===== src/rtl/alu_pkg.sv =====
// Shared types and constants for the nibble-serial ALU.
// Contents:
//   state_t   - controller states IDLE / BUSY / DONE
//   SEL_*     - operand B conditioning select encodings
//   SLICE_W   - width of one carry-lookahead slice
package alu_pkg;

    typedef enum logic [1:0] {
        IDLE = 2'd0,
        BUSY = 2'd1,
        DONE = 2'd2
    } state_t;

    localparam logic [1:0] SEL_B    = 2'b00;
    localparam logic [1:0] SEL_NB   = 2'b01;
    localparam logic [1:0] SEL_ZERO = 2'b10;
    localparam logic [1:0] SEL_ONES = 2'b11;

    localparam int SLICE_W = 4;

endpackage


===== src/rtl/nibble_serial_alu_if.sv =====
// Request/result bus of the nibble-serial ALU.
// Request side : in_valid, in_ready, a, b, s, cin
// Result side  : out_valid, out_ready, d, cout
//                (+ zero, negative, overflow when ALU_STATUS_FLAGS_EN is defined)
// Modports: slave = the ALU, master = the block driving requests / taking results.
interface nibble_serial_alu_if #(
    parameter int WIDTH = 16
);
    logic             in_valid;
    logic             in_ready;
    logic [WIDTH-1:0] a;
    logic [WIDTH-1:0] b;
    logic [1:0]       s;
    logic             cin;
    logic             out_valid;
    logic             out_ready;
    logic [WIDTH-1:0] d;
    logic             cout;
`ifdef ALU_STATUS_FLAGS_EN
    logic             zero;
    logic             negative;
    logic             overflow;
`endif

    modport slave (
        input  in_valid, a, b, s, cin, out_ready,
        output in_ready, out_valid, d, cout
`ifdef ALU_STATUS_FLAGS_EN
        , output zero, negative, overflow
`endif
    );

    modport master (
        output in_valid, a, b, s, cin, out_ready,
        input  in_ready, out_valid, d, cout
`ifdef ALU_STATUS_FLAGS_EN
        , input zero, negative, overflow
`endif
    );

endinterface


===== src/rtl/cla_slice.sv =====
// 4-bit carry-lookahead adder slice, purely combinational.
// Ports:
//   a4, b4 - slice operands
//   ci     - carry in
//   s4     - slice sum
//   co     - carry out of bit 3
//   c3     - carry into bit 3 (gives two's-complement overflow on the top slice)
module cla_slice
    import alu_pkg::*;
(
    input  logic [SLICE_W-1:0] a4,
    input  logic [SLICE_W-1:0] b4,
    input  logic               ci,
    output logic [SLICE_W-1:0] s4,
    output logic               co,
    output logic               c3
);

    logic [SLICE_W-1:0] g;
    logic [SLICE_W-1:0] p;
    logic               c1;
    logic               c2;

    assign g = a4 & b4;
    assign p = a4 ^ b4;

    assign c1 = g[0] | (p[0] & ci);
    assign c2 = g[1] | (p[1] & g[0]) | (p[1] & p[0] & ci);
    assign c3 = g[2] | (p[2] & g[1]) | (p[2] & p[1] & g[0])
              | (p[2] & p[1] & p[0] & ci);
    assign co = g[3] | (p[3] & g[2]) | (p[3] & p[2] & g[1])
              | (p[3] & p[2] & p[1] & g[0]) | (p[3] & p[2] & p[1] & p[0] & ci);

    assign s4 = p ^ {c3, c2, c1, ci};

endmodule


===== src/rtl/nibble_serial_alu.sv =====
// Nibble-serial add/sub/inc/dec/pass unit: d = a + y + cin, y = b, ~b, 0 or all-ones.
// One 4-bit CLA slice per clock, carry registered between slices.
// Ports:
//   clk, rst_n - clock, asynchronous active-low reset
//   bus        - request/result bus (slave modport)
// Optional: ALU_STATUS_FLAGS_EN adds zero/negative/overflow on the result side.
//
// state | meaning
// IDLE  | ready for a request; operands captured on in_valid
// BUSY  | one slice per cycle, idx selects the nibble
// DONE  | result valid, held until out_ready
module nibble_serial_alu
    import alu_pkg::*;
#(
    parameter int WIDTH = 16
) (
    input  logic                clk,
    input  logic                rst_n,
    nibble_serial_alu_if.slave  bus
);

    localparam int NSLICE = WIDTH / SLICE_W;
    localparam int IDX_W  = (NSLICE > 1) ? $clog2(NSLICE) : 1;
    localparam logic [IDX_W-1:0] LAST_IDX = IDX_W'(NSLICE - 1);

    generate
        if ((WIDTH % SLICE_W) != 0 || WIDTH < SLICE_W) begin : g_bad_width
            $error("nibble_serial_alu: WIDTH must be a positive multiple of 4");
        end
    endgenerate

    state_t             state;
    state_t             state_nxt;
    logic               in_ready;
    logic               out_valid;
    logic               accept;
    logic               last;

    logic [WIDTH-1:0]   y_cond;
    logic [WIDTH-1:0]   a_q;
    logic [WIDTH-1:0]   y_q;
    logic [WIDTH-1:0]   d_q;
    logic [WIDTH-1:0]   d_nxt;
    logic               c_q;
    logic               cout_q;
    logic [IDX_W-1:0]   idx;

    logic [SLICE_W-1:0] slice_sum;
    logic               slice_co;
    logic               slice_c3;

    always_comb begin
        y_cond = '1;
        case (bus.s)
            SEL_B:    y_cond = bus.b;
            SEL_NB:   y_cond = ~bus.b;
            SEL_ZERO: y_cond = '0;
            default:  y_cond = '1;
        endcase
    end

    cla_slice u_slice (
        .a4 (a_q[idx*SLICE_W +: SLICE_W]),
        .b4 (y_q[idx*SLICE_W +: SLICE_W]),
        .ci (c_q),
        .s4 (slice_sum),
        .co (slice_co),
        .c3 (slice_c3)
    );

    // Result with the current nibble merged in; on the last slice this is the
    // complete sum, which the zero flag needs before it is registered.
    always_comb begin
        d_nxt = d_q;
        d_nxt[idx*SLICE_W +: SLICE_W] = slice_sum;
    end

    assign last   = (idx == LAST_IDX);
    assign accept = (state == IDLE) && bus.in_valid;

    always_ff @(posedge clk or negedge rst_n) begin
        if (!rst_n) state <= IDLE;
        else        state <= state_nxt;
    end

    always_comb begin
        state_nxt = state;
        in_ready  = 1'b0;
        out_valid = 1'b0;
        case (state)
            IDLE: begin
                in_ready = 1'b1;
                if (bus.in_valid) state_nxt = BUSY;
            end
            BUSY: begin
                if (last) state_nxt = DONE;
            end
            DONE: begin
                out_valid = 1'b1;
                if (bus.out_ready) state_nxt = IDLE;
            end
            default: state_nxt = IDLE;
        endcase
    end

    always_ff @(posedge clk or negedge rst_n) begin
        if (!rst_n) begin
            a_q    <= '0;
            y_q    <= '0;
            d_q    <= '0;
            c_q    <= 1'b0;
            cout_q <= 1'b0;
            idx    <= '0;
        end else if (accept) begin
            a_q <= bus.a;
            y_q <= y_cond;
            c_q <= bus.cin;
            idx <= '0;
        end else if (state == BUSY) begin
            d_q <= d_nxt;
            c_q <= slice_co;
            idx <= idx + 1'b1;
            if (last) cout_q <= slice_co;
        end
    end

    assign bus.in_ready  = in_ready;
    assign bus.out_valid = out_valid;
    assign bus.d         = d_q;
    assign bus.cout      = cout_q;

`ifdef ALU_STATUS_FLAGS_EN
    logic zero_q;
    logic neg_q;
    logic ovf_q;

    always_ff @(posedge clk or negedge rst_n) begin
        if (!rst_n) begin
            zero_q <= 1'b0;
            neg_q  <= 1'b0;
            ovf_q  <= 1'b0;
        end else if (state == BUSY && last) begin
            zero_q <= (d_nxt == '0);
            neg_q  <= slice_sum[SLICE_W-1];
            ovf_q  <= slice_c3 ^ slice_co;
        end
    end

    assign bus.zero     = zero_q;
    assign bus.negative = neg_q;
    assign bus.overflow = ovf_q;
`else
    logic unused_c3;
    assign unused_c3 = slice_c3;
`endif

endmodule


===== src/flat_wrapper.sv =====
// flat-port wrapper written by rule: the top's interface ports become plain ports
module nibble_serial_alu_flat import alu_pkg::*;
#(
    parameter int WIDTH = 16
)
  (clk, rst_n, bus_in_valid, bus_a, bus_b, bus_s, bus_cin, bus_out_ready, bus_in_ready, bus_out_valid, bus_d, bus_cout);
  nibble_serial_alu_if #(.WIDTH(WIDTH)) bus_i ();
  input  logic clk;
  input  logic rst_n;
  input wire logic [$bits(bus_i.in_valid)-1:0] bus_in_valid;
  input wire logic [$bits(bus_i.a)-1:0] bus_a;
  input wire logic [$bits(bus_i.b)-1:0] bus_b;
  input wire logic [$bits(bus_i.s)-1:0] bus_s;
  input wire logic [$bits(bus_i.cin)-1:0] bus_cin;
  input wire logic [$bits(bus_i.out_ready)-1:0] bus_out_ready;
  output wire logic [$bits(bus_i.in_ready)-1:0] bus_in_ready;
  output wire logic [$bits(bus_i.out_valid)-1:0] bus_out_valid;
  output wire logic [$bits(bus_i.d)-1:0] bus_d;
  output wire logic [$bits(bus_i.cout)-1:0] bus_cout;
  assign bus_i.in_valid = bus_in_valid;
  assign bus_i.a = bus_a;
  assign bus_i.b = bus_b;
  assign bus_i.s = bus_s;
  assign bus_i.cin = bus_cin;
  assign bus_i.out_ready = bus_out_ready;
  assign bus_in_ready = bus_i.in_ready;
  assign bus_out_valid = bus_i.out_valid;
  assign bus_d = bus_i.d;
  assign bus_cout = bus_i.cout;
  nibble_serial_alu #(.WIDTH(WIDTH)) u_core (.clk(clk), .rst_n(rst_n), .bus(bus_i));
endmodule

===== config.mk =====
export PLATFORM = ihp-sg13g2
export DESIGN_NAME = nibble_serial_alu_flat
export DESIGN_NICKNAME = d
export VERILOG_FILES = /design/src/rtl/alu_pkg.sv /design/src/rtl/nibble_serial_alu_if.sv /design/src/rtl/cla_slice.sv /design/src/rtl/nibble_serial_alu.sv /design/src/flat_wrapper.sv
export SDC_FILE = /design/constraint.sdc
export NUM_CORES = 1
export LEC_CHECK = 0
export BUFFER_PORTS_ARGS = -buffer_cell sg13g2_buf_2
export CAP_MARGIN = 10
export CORE_ASPECT_RATIO = 0.5
export CORE_UTILIZATION = 50
export DETAILED_ROUTE_END_ITERATION = 16
export GPL_TIMING_DRIVEN = 0
export PLACE_DENSITY = 0.8
export SLEW_MARGIN = 20
export SYNTH_ARGS = -nofsm -noshare
export SYNTH_HDL_FRONTEND = slang
export SYNTH_SLANG_ARGS = --single-unit

===== constraint.sdc =====
create_clock -name clk -period 1.25 [get_ports clk]
set_input_delay 0.25 -clock clk [delete_from_list [all_inputs] [get_ports clk]]
set_output_delay 0.25 -clock clk [all_outputs]
set_load 0.02 [all_outputs]

===== ihp-sg13g2_excerpts/config.mk =====
# Excerpt of ihp-sg13g2/config.mk
# The design's config.mk overrides what is set with ?=.
export DONT_USE_CELLS += \
sg13g2_lgcp_1 \
sg13g2_sighold \
sg13g2_slgcp_1 \
sg13g2_dfrbp_2
export MIN_ROUTING_LAYER    ?= Metal2
export MAX_ROUTING_LAYER    ?= Metal5

===== ihp-sg13g2_excerpts/tech.lef =====
# Excerpt of ihp-sg13g2/lef/sg13g2_tech.lef
LAYER Metal2
  TYPE ROUTING ;
  DIRECTION VERTICAL ;
  PITCH 0.48 ;
  WIDTH 0.20 ;
END Metal2
LAYER Metal3
  TYPE ROUTING ;
  DIRECTION HORIZONTAL ;
  PITCH 0.42 ;
  WIDTH 0.20 ;
END Metal3
LAYER Metal4
  TYPE ROUTING ;
  DIRECTION VERTICAL ;
  PITCH 0.48 ;
  WIDTH 0.20 ;
END Metal4
LAYER Metal5
  TYPE ROUTING ;
  DIRECTION HORIZONTAL ;
  PITCH 0.42 ;
  WIDTH 0.20 ;
END Metal5
# Excerpt of ihp-sg13g2/lef/sg13g2_stdcell.lef
SITE CoreSite
  CLASS CORE ;
  SIZE 0.48 BY 3.78 ;
END CoreSite

===== ihp-sg13g2_excerpts/setRC.tcl =====
# Excerpt of ihp-sg13g2/setRC.tcl
# Resistance in kohm and capacitance in pF, per um of wire. Final timing uses extracted values instead.
set_layer_rc -layer Metal2 -resistance 2.53519E-03 -capacitance 1.69121E-04
set_layer_rc -layer Metal3 -resistance 1.54329E-03 -capacitance 1.82832E-04
set_layer_rc -layer Metal4 -resistance 6.31424E-04 -capacitance 1.66454E-04
set_layer_rc -layer Metal5 -resistance 6.84051E-04 -capacitance 8.57431E-05
set_wire_rc -signal -resistance 2.07259E-03 -capacitance 1.73072E-04
set_wire_rc -clock -resistance 2.48603E-03 -capacitance 1.44812E-04

===== ihp-sg13g2_excerpts/cells.lib =====
/* Excerpt of the cell library that the flow read, with its values unchanged. Cells: for some kinds
   of gate, the type with the most total area after synthesis of run 1. Some cells of the worst
   setup path after layout of run 1 are included. Some of that path's arcs have their delay table,
   with only the index points near the path's slews and loads. Where several tables fit an arc's
   edges, the slowest sets its delay; tables that set no delay on this path are left out. Everything
   else is left out. */
/* ihp-sg13g2/lib/sg13g2_stdcell_typ_1p20V_25C.lib */
library (sg13g2_stdcell_typ_1p20V_25C) {
  delay_model : table_lookup;
  capacitive_load_unit (1,pf);
  leakage_power_unit : "1pW";
  time_unit : "1ns";
  voltage_unit : "1V";
  nom_temperature : 25;
  nom_voltage : 1.2;
  operating_conditions (sg13g2_stdcell_typ_1p20V_25C) {
    process : 1;
    temperature : 25;
    voltage : 1.2;
  }
  lu_table_template (TIMING_DELAY_7x7ds1) {
    variable_1 : input_net_transition;
    variable_2 : total_output_net_capacitance;
  }
  cell (sg13g2_buf_1) {
    area : 7.2576;
    pin (X) {
      direction : "output";
      function : "A";
      max_capacitance : 0.3;
      timing () {
        related_pin : "A";
        timing_sense : positive_unate;
        timing_type : combinational;
        cell_fall (TIMING_DELAY_7x7ds1) {
          index_1 ("0.0186, 0.0966");
          index_2 ("0.001, 0.0234, 0.039");
          values ( \
            "0.0526983, 0.107891, 0.142774", \
            "0.0854813, 0.142136, 0.177085" \
          );
        }
      }
    }
    pin (A) {
      direction : "input";
      capacitance : 0.00226339;
    }
  }
  cell (sg13g2_dfrbpq_1) {
    area : 48.9888;
    cell_leakage_power : 510.516;
    pin (Q) {
      direction : "output";
      function : "IQ";
      max_capacitance : 0.3;
    }
    pin (CLK) {
      direction : "input";
      capacitance : 0.00276968;
    }
    pin (D) {
      direction : "input";
      capacitance : 0.00141962;
    }
    pin (RESET_B) {
      direction : "input";
      capacitance : 0.00508666;
    }
    ff (IQ,IQN) {
      clear : "RESET_B'";
      clocked_on : "CLK";
      next_state : "D";
    }
  }
  cell (sg13g2_dfrbpq_2) {
    area : 50.8032;
    pin (Q) {
      direction : "output";
      function : "IQ";
      max_capacitance : 0.6;
      timing () {
        related_pin : "CLK";
        timing_sense : non_unate;
        timing_type : rising_edge;
        cell_rise (TIMING_DELAY_7x7ds1) {
          index_1 ("0.0186, 0.0966");
          index_2 ("0.001, 0.0468, 0.078");
          values ( \
            "0.167479, 0.239245, 0.282804", \
            "0.205028, 0.276785, 0.320311" \
          );
        }
      }
    }
    pin (CLK) {
      direction : "input";
      capacitance : 0.00277906;
    }
    pin (D) {
      direction : "input";
      capacitance : 0.00142328;
    }
    pin (RESET_B) {
      direction : "input";
      capacitance : 0.00513072;
    }
    ff (IQ,IQN) {
      clear : "RESET_B'";
      clocked_on : "CLK";
      next_state : "D";
    }
  }
  cell (sg13g2_mux2_1) {
    area : 18.144;
    cell_leakage_power : 246.339;
    pin (X) {
      direction : "output";
      function : "(!S*A0)+(S*A1)";
      max_capacitance : 0.3;
    }
    pin (A0) {
      direction : "input";
      capacitance : 0.00278055;
    }
    pin (A1) {
      direction : "input";
      capacitance : 0.00288461;
    }
    pin (S) {
      direction : "input";
      capacitance : 0.00505031;
    }
  }
  cell (sg13g2_nand3_1) {
    area : 9.072;
    pin (Y) {
      direction : "output";
      function : "!(A*B*C)";
      max_capacitance : 0.3;
      timing () {
        related_pin : "A";
        timing_sense : negative_unate;
        timing_type : combinational;
        cell_rise (TIMING_DELAY_7x7ds1) {
          index_1 ("0.0186, 0.0966, 0.174");
          index_2 ("0.001, 0.0234, 0.039");
          values ( \
            "0.0256186, 0.0893872, 0.132626", \
            "0.0492942, 0.132368, 0.176997", \
            "0.0610425, 0.166523, 0.216295" \
          );
        }
      }
    }
    pin (A) {
      direction : "input";
      capacitance : 0.00287977;
    }
    pin (B) {
      direction : "input";
      capacitance : 0.00300949;
    }
    pin (C) {
      direction : "input";
      capacitance : 0.00297917;
    }
  }
  cell (sg13g2_or4_2) {
    area : 16.3296;
    pin (X) {
      direction : "output";
      function : "(A+B+C+D)";
      max_capacitance : 0.6;
      timing () {
        related_pin : "C";
        timing_sense : positive_unate;
        timing_type : combinational;
        cell_fall (TIMING_DELAY_7x7ds1) {
          index_1 ("0.0186, 0.0966");
          index_2 ("0.001, 0.0468");
          values ( \
            "0.211683, 0.317055", \
            "0.237544, 0.34299" \
          );
        }
      }
    }
    pin (A) {
      direction : "input";
      capacitance : 0.00256792;
    }
    pin (B) {
      direction : "input";
      capacitance : 0.00249513;
    }
    pin (C) {
      direction : "input";
      capacitance : 0.0024635;
    }
    pin (D) {
      direction : "input";
      capacitance : 0.00237806;
    }
  }
  cell (sg13g2_xnor2_1) {
    area : 14.5152;
    cell_leakage_power : 194.767;
    pin (Y) {
      direction : "output";
      function : "!(A^B)";
      max_capacitance : 0.3;
    }
    pin (A) {
      direction : "input";
      capacitance : 0.00562179;
    }
    pin (B) {
      direction : "input";
      capacitance : 0.00508831;
    }
  }
  cell (sg13g2_xor2_1) {
    area : 14.5152;
    pin (X) {
      direction : "output";
      function : "(A^B)";
      max_capacitance : 0.3;
      timing () {
        related_pin : "A";
        timing_sense : positive_unate;
        timing_type : combinational;
        when : "!B";
        cell_fall (TIMING_DELAY_7x7ds1) {
          index_1 ("0.0966, 0.174, 0.3294");
          index_2 ("0.001, 0.0234, 0.039");
          values ( \
            "0.116582, 0.179129, 0.214719", \
            "0.136023, 0.200303, 0.236138", \
            "0.163493, 0.231387, 0.267732" \
          );
        }
      }
    }
    pin (A) {
      direction : "input";
      capacitance : 0.00574527;
    }
    pin (B) {
      direction : "input";
      capacitance : 0.00513561;
    }
  }
}

== Use of the excerpt's cells after synthesis of run 1 ==
{| class="wikitable"
|+ Instances and area
! library cell !! number !! area (um^2)
|-
| dfrbpq_1 || 54 || 2645.4
|-
| mux2_1 || 24 || 435.5
|-
| xnor2_1 || 22 || 319.3
|-
| or4_2 || 7 || 114.3
|-
| buf_1 || 10 || 72.6
|-
| nand3_1 || 6 || 54.4
|-
| xor2_1 || 2 || 29.0
|-
| types not in the excerpt (22) || 138 || 1545.8
|-
| all cells || 263 || 5216.3
|}

== Cell delays on the worst setup path of the routed design of run 1 ==
With extracted wires. A load is pins plus wire; the timer also models wire resistance, so a delay can differ from the table's value at that load.

* Path type: reg-to-reg
* Clock arrival at the launching flip-flop: 0.1719 ns

{| class="wikitable"
|+ Arc by arc
! library cell !! pins !! edge in and out !! input wire delay (ns) !! input slew (ns) !! load (pF) !! arc delay (ns) !! output arrival (ns)
|-
| dfrbpq_2 || CLK to Q || rise to rise || 0.0000 || 0.0316 || 0.0189 || 0.2017 || 0.3737
|-
| buf_16 || A to X || rise to rise || 0.0002 || 0.0508 || 0.0721 || 0.0855 || 0.4593
|-
| buf_16 || A to X || rise to rise || 0.0004 || 0.0320 || 0.0460 || 0.0712 || 0.5309
|-
| mux4_1 || S0 to X || rise to fall || 0.0002 || 0.0254 || 0.0274 || 0.2893 || 0.8204
|-
| xor2_1 || A to X || fall to fall || 0.0007 || 0.1099 || 0.0139 || 0.1561 || 0.9772
|-
| buf_2 || A to X || fall to fall || 0.0002 || 0.1079 || 0.0142 || 0.1189 || 1.0963
|-
| buf_1 || A to X || fall to fall || 0.0002 || 0.0363 || 0.0045 || 0.0688 || 1.1653
|-
| or4_2 || C to X || fall to fall || 0.0000 || 0.0243 || 0.0053 || 0.2234 || 1.3888
|-
| nand3_1 || A to Y || fall to rise || 0.0000 || 0.0555 || 0.0022 || 0.0407 || 1.4296
|}

* Data arrival time: 1.4296 ns
* Data required time: 1.3028 ns
* Setup slack: -0.1267 ns

==> impl_metrics.py, run 1 <==
metrics = {
    "status": {
        "status": "complete, but fails checks",
        "violations": "setup timing",
    },
    "finish": {
        "fin_nets": 418,
        "insertedDiodeCount": 0,
        "layout-drive-gt1-share_pct": 28.0,
        "seq_area_mm2": 0.00265,
        "nFillCells": 445,
        "syn_to_final_growth_pct": 24.1,
        "multi_input_area_mm2": 0.00235,
    },
    "yosys": {
        "yosysSeqAreaShare_pct": 50.7,
        "synth_warnings": 1,
        "ys_types": 29,
        "yosysTopAreaCell": "dfrbpq_1",
        "avgSynthCellArea_um2": 19.8,
        "syn_inst": 263,
        "synth_seq_cells": 54,
        "synthTopCellsByArea": "dfrbpq_1 51%, mux2_1 8.3%, xnor2_1 6.1%, mux4_1 5.8%, o21ai_1 4.7%",
        "synth_top_area_share_pct": 50.7,
        "synth_area_mm2": 0.00522,
        "syn_nets": 302,
    },
    "timing": {
        "max_slew_margin_pct": 85.5,
        "skew_ns": 0.00588,
        "drv_slew": 0,
        "period_minus_slack_ns": 1.38,
        "hold_viol": 0,
        "fin_crit_sh_pct": 110,
        "setup_slack_ns": -0.127,
        "finalSetupTns_ns": -1.28,
        "setup_viol": 14,
        "fmax_mhz": 726,
        "worst_pin_slew_ns": 0.364,
        "drv_fanout": 0,
        "rsz0062_at_grt": "true",
    },
    "worst_setup_path": {
        "worstPathArrival_ns": 1.43,
        "worst_path_largest_cell_delay_ns": 0.29,
        "worstPathBufferInverterCount": 4,
        "worst-r2r-setup-slack_ns": -0.13,
        "cp_cell_sequence": "buf_16 > buf_16 > mux4_1 > xor2_1 > buf_2 > buf_1 > or4_2 > nand3_1",
        "worstPathRequired_ns": 1.30,
        "crit_slowest_cell": "mux4_1",
        "crit_path_end_kind": "flip-flop",
        "crit_fanout": 6,
        "cp_common_cell": "buf_16",
        "path_delay_family": "buffers and inverters",
        "start_kind": "flip-flop",
        "worstSetupPathType": "flip-flop to flip-flop",
    },
    "detailed_routing": {
        "drt_iter0_drc": 209,
        "route.metal4.wl_um": 403,
        "metal2_length_um": 5320,
        "antenna_left": 0,
        "top_layer": "Metal5",
        "first_pass_iters": 4,
        "routed_wl_um": 10100,
        "route.metal3.wl_um": 4380,
        "vias_per_cell": 6.08,
        "drc": 0,
        "dr_total_vias": 2303,
        "wl_per_cell_um": 26.8,
    },
    "clock_tree": {
        "cts_buffer_depth": 2,
        "cts_tree": "built",
        "clock_sink_count": 54,
        "cts_root_buf": "buf_8",
        "htree_levels": 3,
        "clkLatencyLatePin_ns": 0.18,
        "cts_inserted_buffers": 9,
        "clkSlewWorstSetupHoldPaths_ns": 0.03,
    },
    "global_route": {
        "grt_max_degree": 9,
        "antenna_found_initial": 0,
        "grt_remaining_overflow": 0,
        "grt_usage_pct": 7.30,
        "first_global_vias": 2381,
        "grt_first_pass_wirelength_um": 15500,
    },
    "floorplan": {
        "tap_cells": 0,
        "start_util_pct": 53.2,
        "core-area_mm2": 0.00980,
        "die_area_mm2": 0.0192,
        "fp.dieH_um": 107,
        "die_w_um": 179,
        "num_rows": 18,
        "ios": 58,
    },
    "placed_design": {
        "numPortBuffers": 56,
        "place_congestion": 0.524,
        "hpwl_um": 7580,
    },
    "worst_hold_path": {
        "hp-class": "input pin to flip-flop",
    },
    "job": {
        "maxCapViolCount": 0,
    },
}
==> cell usage after synthesis, drive strengths merged <==
master / count
dfrbpq: 54
nand2b: 5
xor2: 2
or3: 2
xnor2: 22
nor4: 2
mux4: 8
nand2: 33
and2: 4
a21oi: 5
mux2: 24
inv: 3
or2: 3
nor2: 8
or4: 10
a22oi: 2
buf: 17
and3: 1
nor3: 6
o21ai: 27
nand4: 2
nand3: 6
nor2b: 17
==> kinds of logic after synthesis <==
kind of cell	Yosys count	share of synthesized area (%)
AOI/OAI and AO/OA	34	5.98
xor gates and xnor gates	24	6.68
buffers and inverters	20	4.73
DFF	54	50.7
muxes	32	14.2
and+or+nand+nor	99	17.7
==> stage by stage <==
step           setup WS, ns  cell area, um^2  instances  utilization (%)  hold slack, ns
6_report             -0.127             6470        379             66.1           0.267
3_5_place_dp         -0.354             5870        339             59.9           0.277
4_1_cts             -0.0810             6420        374             65.5           0.255
5_1_grt              -0.187             6470        379             66.1           0.247
3_3_place_gp        -0.0974             5720        319             58.4           0.272
2_1_floorplan        0.0127             5220        263                -           0.262
==> sequential cells by signal, summed over array words and instances, names as in the netlist <==
name and count:
u_core.a_q 16, u_core.bus.d 16, u_core.y_q 16, u_core.idx 2
u_core.state 2, u_core.bus.cout 1, u_core.c_q 1
==> routing by layer <==
layer	track usage, %	vias up
Metal1	-	1197
Metal2	18.5	1027
Metal3	11.6	77
Metal4	0.0735	2
Metal5	0	-
==> cell type report <==
cell class,instances,share of cell area (%)
inverter,3,0.280
sequential,54,40.9
multi-input combinational,189,36.2
clock inverter,2,0.168
clock buffer,9,3.28
timing repair buffer,106,15.3
buffer,16,3.76
==> final timing paths <==
check                      cells past startpoint                to          start
hold reg to reg                                2     u_core.y_q[4]  u_core.y_q[4]
hold / removal                                 2     u_core.a_q[7]       bus_a[7]
setup reg to reg                               8  u_core.bus.d[15]  u_core.idx[0]
min in group asynchronous                      2   u_core.bus.d[5]          rst_n
max in group asynchronous                      4   u_core.bus.d[3]          rst_n
setup / recovery                               8  u_core.bus.d[15]  u_core.idx[0]
==> layout by cell type (no fill, tap or decap), drive strengths merged <==
cell type,count
or3,2
and3,1
nand4,2
nor4,2
mux4,8
and2,4
nand2b,5
nor2b,17
buf,131
nand2,33
o21ai,27
xnor2,22
nor3,6
a22oi,2
xor2,2
nor2,8
mux2,24
nand3,6
dfrbpq,54
a21oi,5
or2,3
or4,10
inv,5
==> timing repair <==
action / 4_1_cts / 5_1_grt
hold buffers: 0 / 0
setup buffers: 25 / 6
gates resized for setup: 22 / 8
endpoints found under the setup margin: 24 / 26
pin swaps: 20 / 11
Power of run 1 is not shown: default switching activity piles up to over one toggle a cycle in this logic, so the estimate is an artifact.
==> run 2, diff against run 1 <==
--- a/config.mk
+++ b/config.mk
@@ -11,7 +11,7 @@
 export CORE_UTILIZATION = 50
 export DETAILED_ROUTE_END_ITERATION = 16
 export GPL_TIMING_DRIVEN = 0
-export PLACE_DENSITY = 0.8
+export PLACE_DENSITY = 0.77
 export SLEW_MARGIN = 20
 export SYNTH_ARGS = -nofsm -noshare
 export SYNTH_HDL_FRONTEND = slang
==> run 2 against run 1 <==
Against the previous run: the run still ends with setup timing unresolved; flip-flop and latch count is the same; fmax fell by 3.3%; via count increased by 3.0%; die area is the same; routed wire length up 5.7%; sequential share of layout area decreased by 0.53 points; register-to-register slack got worse by 0.05 ns; non-clock buffer count grew 7; hold slack worse by 0.0083 ns; setup slack got worse by 0.047 ns; critical endpoint is now u_core.bus.d[11].
==> impl_metrics.py, run 2 (synthesis gave the netlist of run 1 again) <==
metrics = {
    "global_route": {
        "first_global_vias": 2451,
        "grt_remaining_overflow": 0,
        "grt_usage_pct": 7.72,
        "antenna_found_initial": 0,
        "grt_max_degree": 9,
        "grt_first_pass_wirelength_um": 16400,
    },
    "finish": {
        "syn_to_final_growth_pct": 25.6,
        "final_area_mm2": 0.00655,
        "fin_nets": 425,
        "final_common_cell": "buf_2",
        "nFillCells": 446,
        "layout_common_cells": "66 x buf_2, 53 x dfrbpq_1, 50 x buf_1, 28 x nand2_1, 27 x o21ai_1",
        "layout-drive-gt1-share_pct": 28.8,
        "final_cells": 386,
        "insertedDiodeCount": 0,
    },
    "placed_design": {
        "pre_cts_ws_ns": -0.421,
        "place_congestion": 0.497,
        "hpwl_um": 7690,
        "dp.cells": 339,
        "place_area_mm2": 0.00587,
        "numPortBuffers": 56,
    },
    "clock_tree": {
        "clkSlewWorstSetupHoldPaths_ns": 0.03,
        "cts_inserted_buffers": 9,
        "clock_sink_count": 54,
        "cts_buffer_depth": 2,
        "htree_levels": 3,
        "clkLatencyLatePin_ns": 0.18,
        "cts_root_buf": "buf_8",
        "holdBufCountCts": 0,
        "cts_tree": "built",
    },
    "floorplan": {
        "die_w_um": 179,
        "die_area_mm2": 0.0192,
        "start_util_pct": 53.2,
        "core-area_mm2": 0.00980,
        "fp.dieH_um": 107,
        "tap_cells": 0,
        "ios": 58,
        "num_rows": 18,
    },
    "worst_setup_path": {
        "r2r-end": "u_core.bus.d[11]",
        "worstSetupStartpoint": "u_core.idx[1]",
        "timing.rr.start": "u_core.idx[1]",
        "start_kind": "flip-flop",
        "worstPathArrival_ns": 1.48,
        "crit_path_end_kind": "flip-flop",
        "worstPathRequired_ns": 1.31,
        "cp-endpoint": "u_core.bus.d[11]",
        "crit_fanout": 8,
        "r2r_cells": 9,
        "worst-r2r-setup-slack_ns": -0.17,
        "worstSetupPathType": "flip-flop to flip-flop",
    },
    "timing": {
        "rsz0062_at_grt": "true",
        "finalSetupTns_ns": -1.40,
        "fin_crit_sh_pct": 114,
        "drv_fanout": 0,
        "setup_slack_ns": -0.174,
        "period_minus_slack_ns": 1.42,
        "fmax_mhz": 702,
        "skew_ns": 0.00422,
        "drv_slew": 0,
        "setup_viol": 14,
        "worst_pin_slew_ns": 0.372,
        "max_slew_margin_pct": 85.2,
        "hold_viol": 0,
    },
    "detailed_routing": {
        "drc": 0,
        "route.metal3.wl_um": 4620,
        "dr_total_vias": 2372,
        "metal2_length_um": 5650,
        "first_pass_iters": 4,
        "antenna_left": 0,
        "drt_iter0_drc": 262,
        "vias_per_cell": 6.15,
        "route.metal4.wl_um": 449,
        "wl_per_cell_um": 27.8,
        "routed_wl_um": 10700,
    },
    "job": {
        "maxCapViolCount": 0,
    },
    "status": {
        "violations": "setup timing",
        "status": "complete, but fails checks",
    },
    "worst_hold_path": {
        "hp-class": "input pin to flip-flop",
    },
}
[run 2: repair_timing]
action                     CTS  global route
gates resized for setup     24             9
setup buffers               22            17
setup endpoints to repair   25            26
pin swaps                   19            13
[run 2: metrics by stage]
step / utilization (%) / hold slack (ns)
after floorplan: - / 0.262
after global placement: 58.4 / 0.273
after detailed placement: 59.9 / 0.278
after CTS: 65.5 / 0.247
after global routing: 66.9 / 0.251
final: 66.9 / 0.258
[run 2: cell type report]
cell class              count  area (um^2)  share of cell area (%)
plain buffers              16          243                    3.71
clock buffers               9          212                    3.24
clock inverters             2         10.9                   0.166
inverters                   3         16.3                   0.249
multi-input cells         189         2380                    36.3
flip-flops and latches     54         2650                    40.4
repair buffers            113         1050                    16.0
[run 2: worst max-delay path, stage by stage (launching register included)]
cell and delay (ns):
dfrbpq_1 0.19, buf_8 0.08, buf_8 0.07, buf_4 0.10, mux4_1 0.21, buf_1 0.11, xnor2_1 0.17, nor3_1 0.23
o21ai_1 0.10, nand3_1 0.05
[run 2: per-layer routing]
layer	vias to the layer above	share of wire, %	GRT usage (%)
Metal3	86	43	12.3
Metal1	1211	-	-
Metal2	1075	53	19.2
Metal5	-	0	0
Metal4	0	4.2	0.367
[run 2: worst min-delay path by stage]
| stage | from | end | slack [ns] | cells after the start |
|---|---|---|---|---|
| floorplan | u_core.y_q[4] | u_core.y_q[4] | 0.26 | 2 |
| global placement | u_core.y_q[0] | u_core.y_q[0] | 0.27 | 2 |
| detailed placement | u_core.y_q[13] | u_core.y_q[13] | 0.28 | 2 |
| CTS | bus_out_ready | u_core.state[1] | 0.25 | 3 |
| global route | bus_a[15] | u_core.a_q[15] | 0.25 | 2 |
| finish | bus_out_ready | u_core.state[1] | 0.26 | 3 |
Power of run 2 is left out for the same reason.
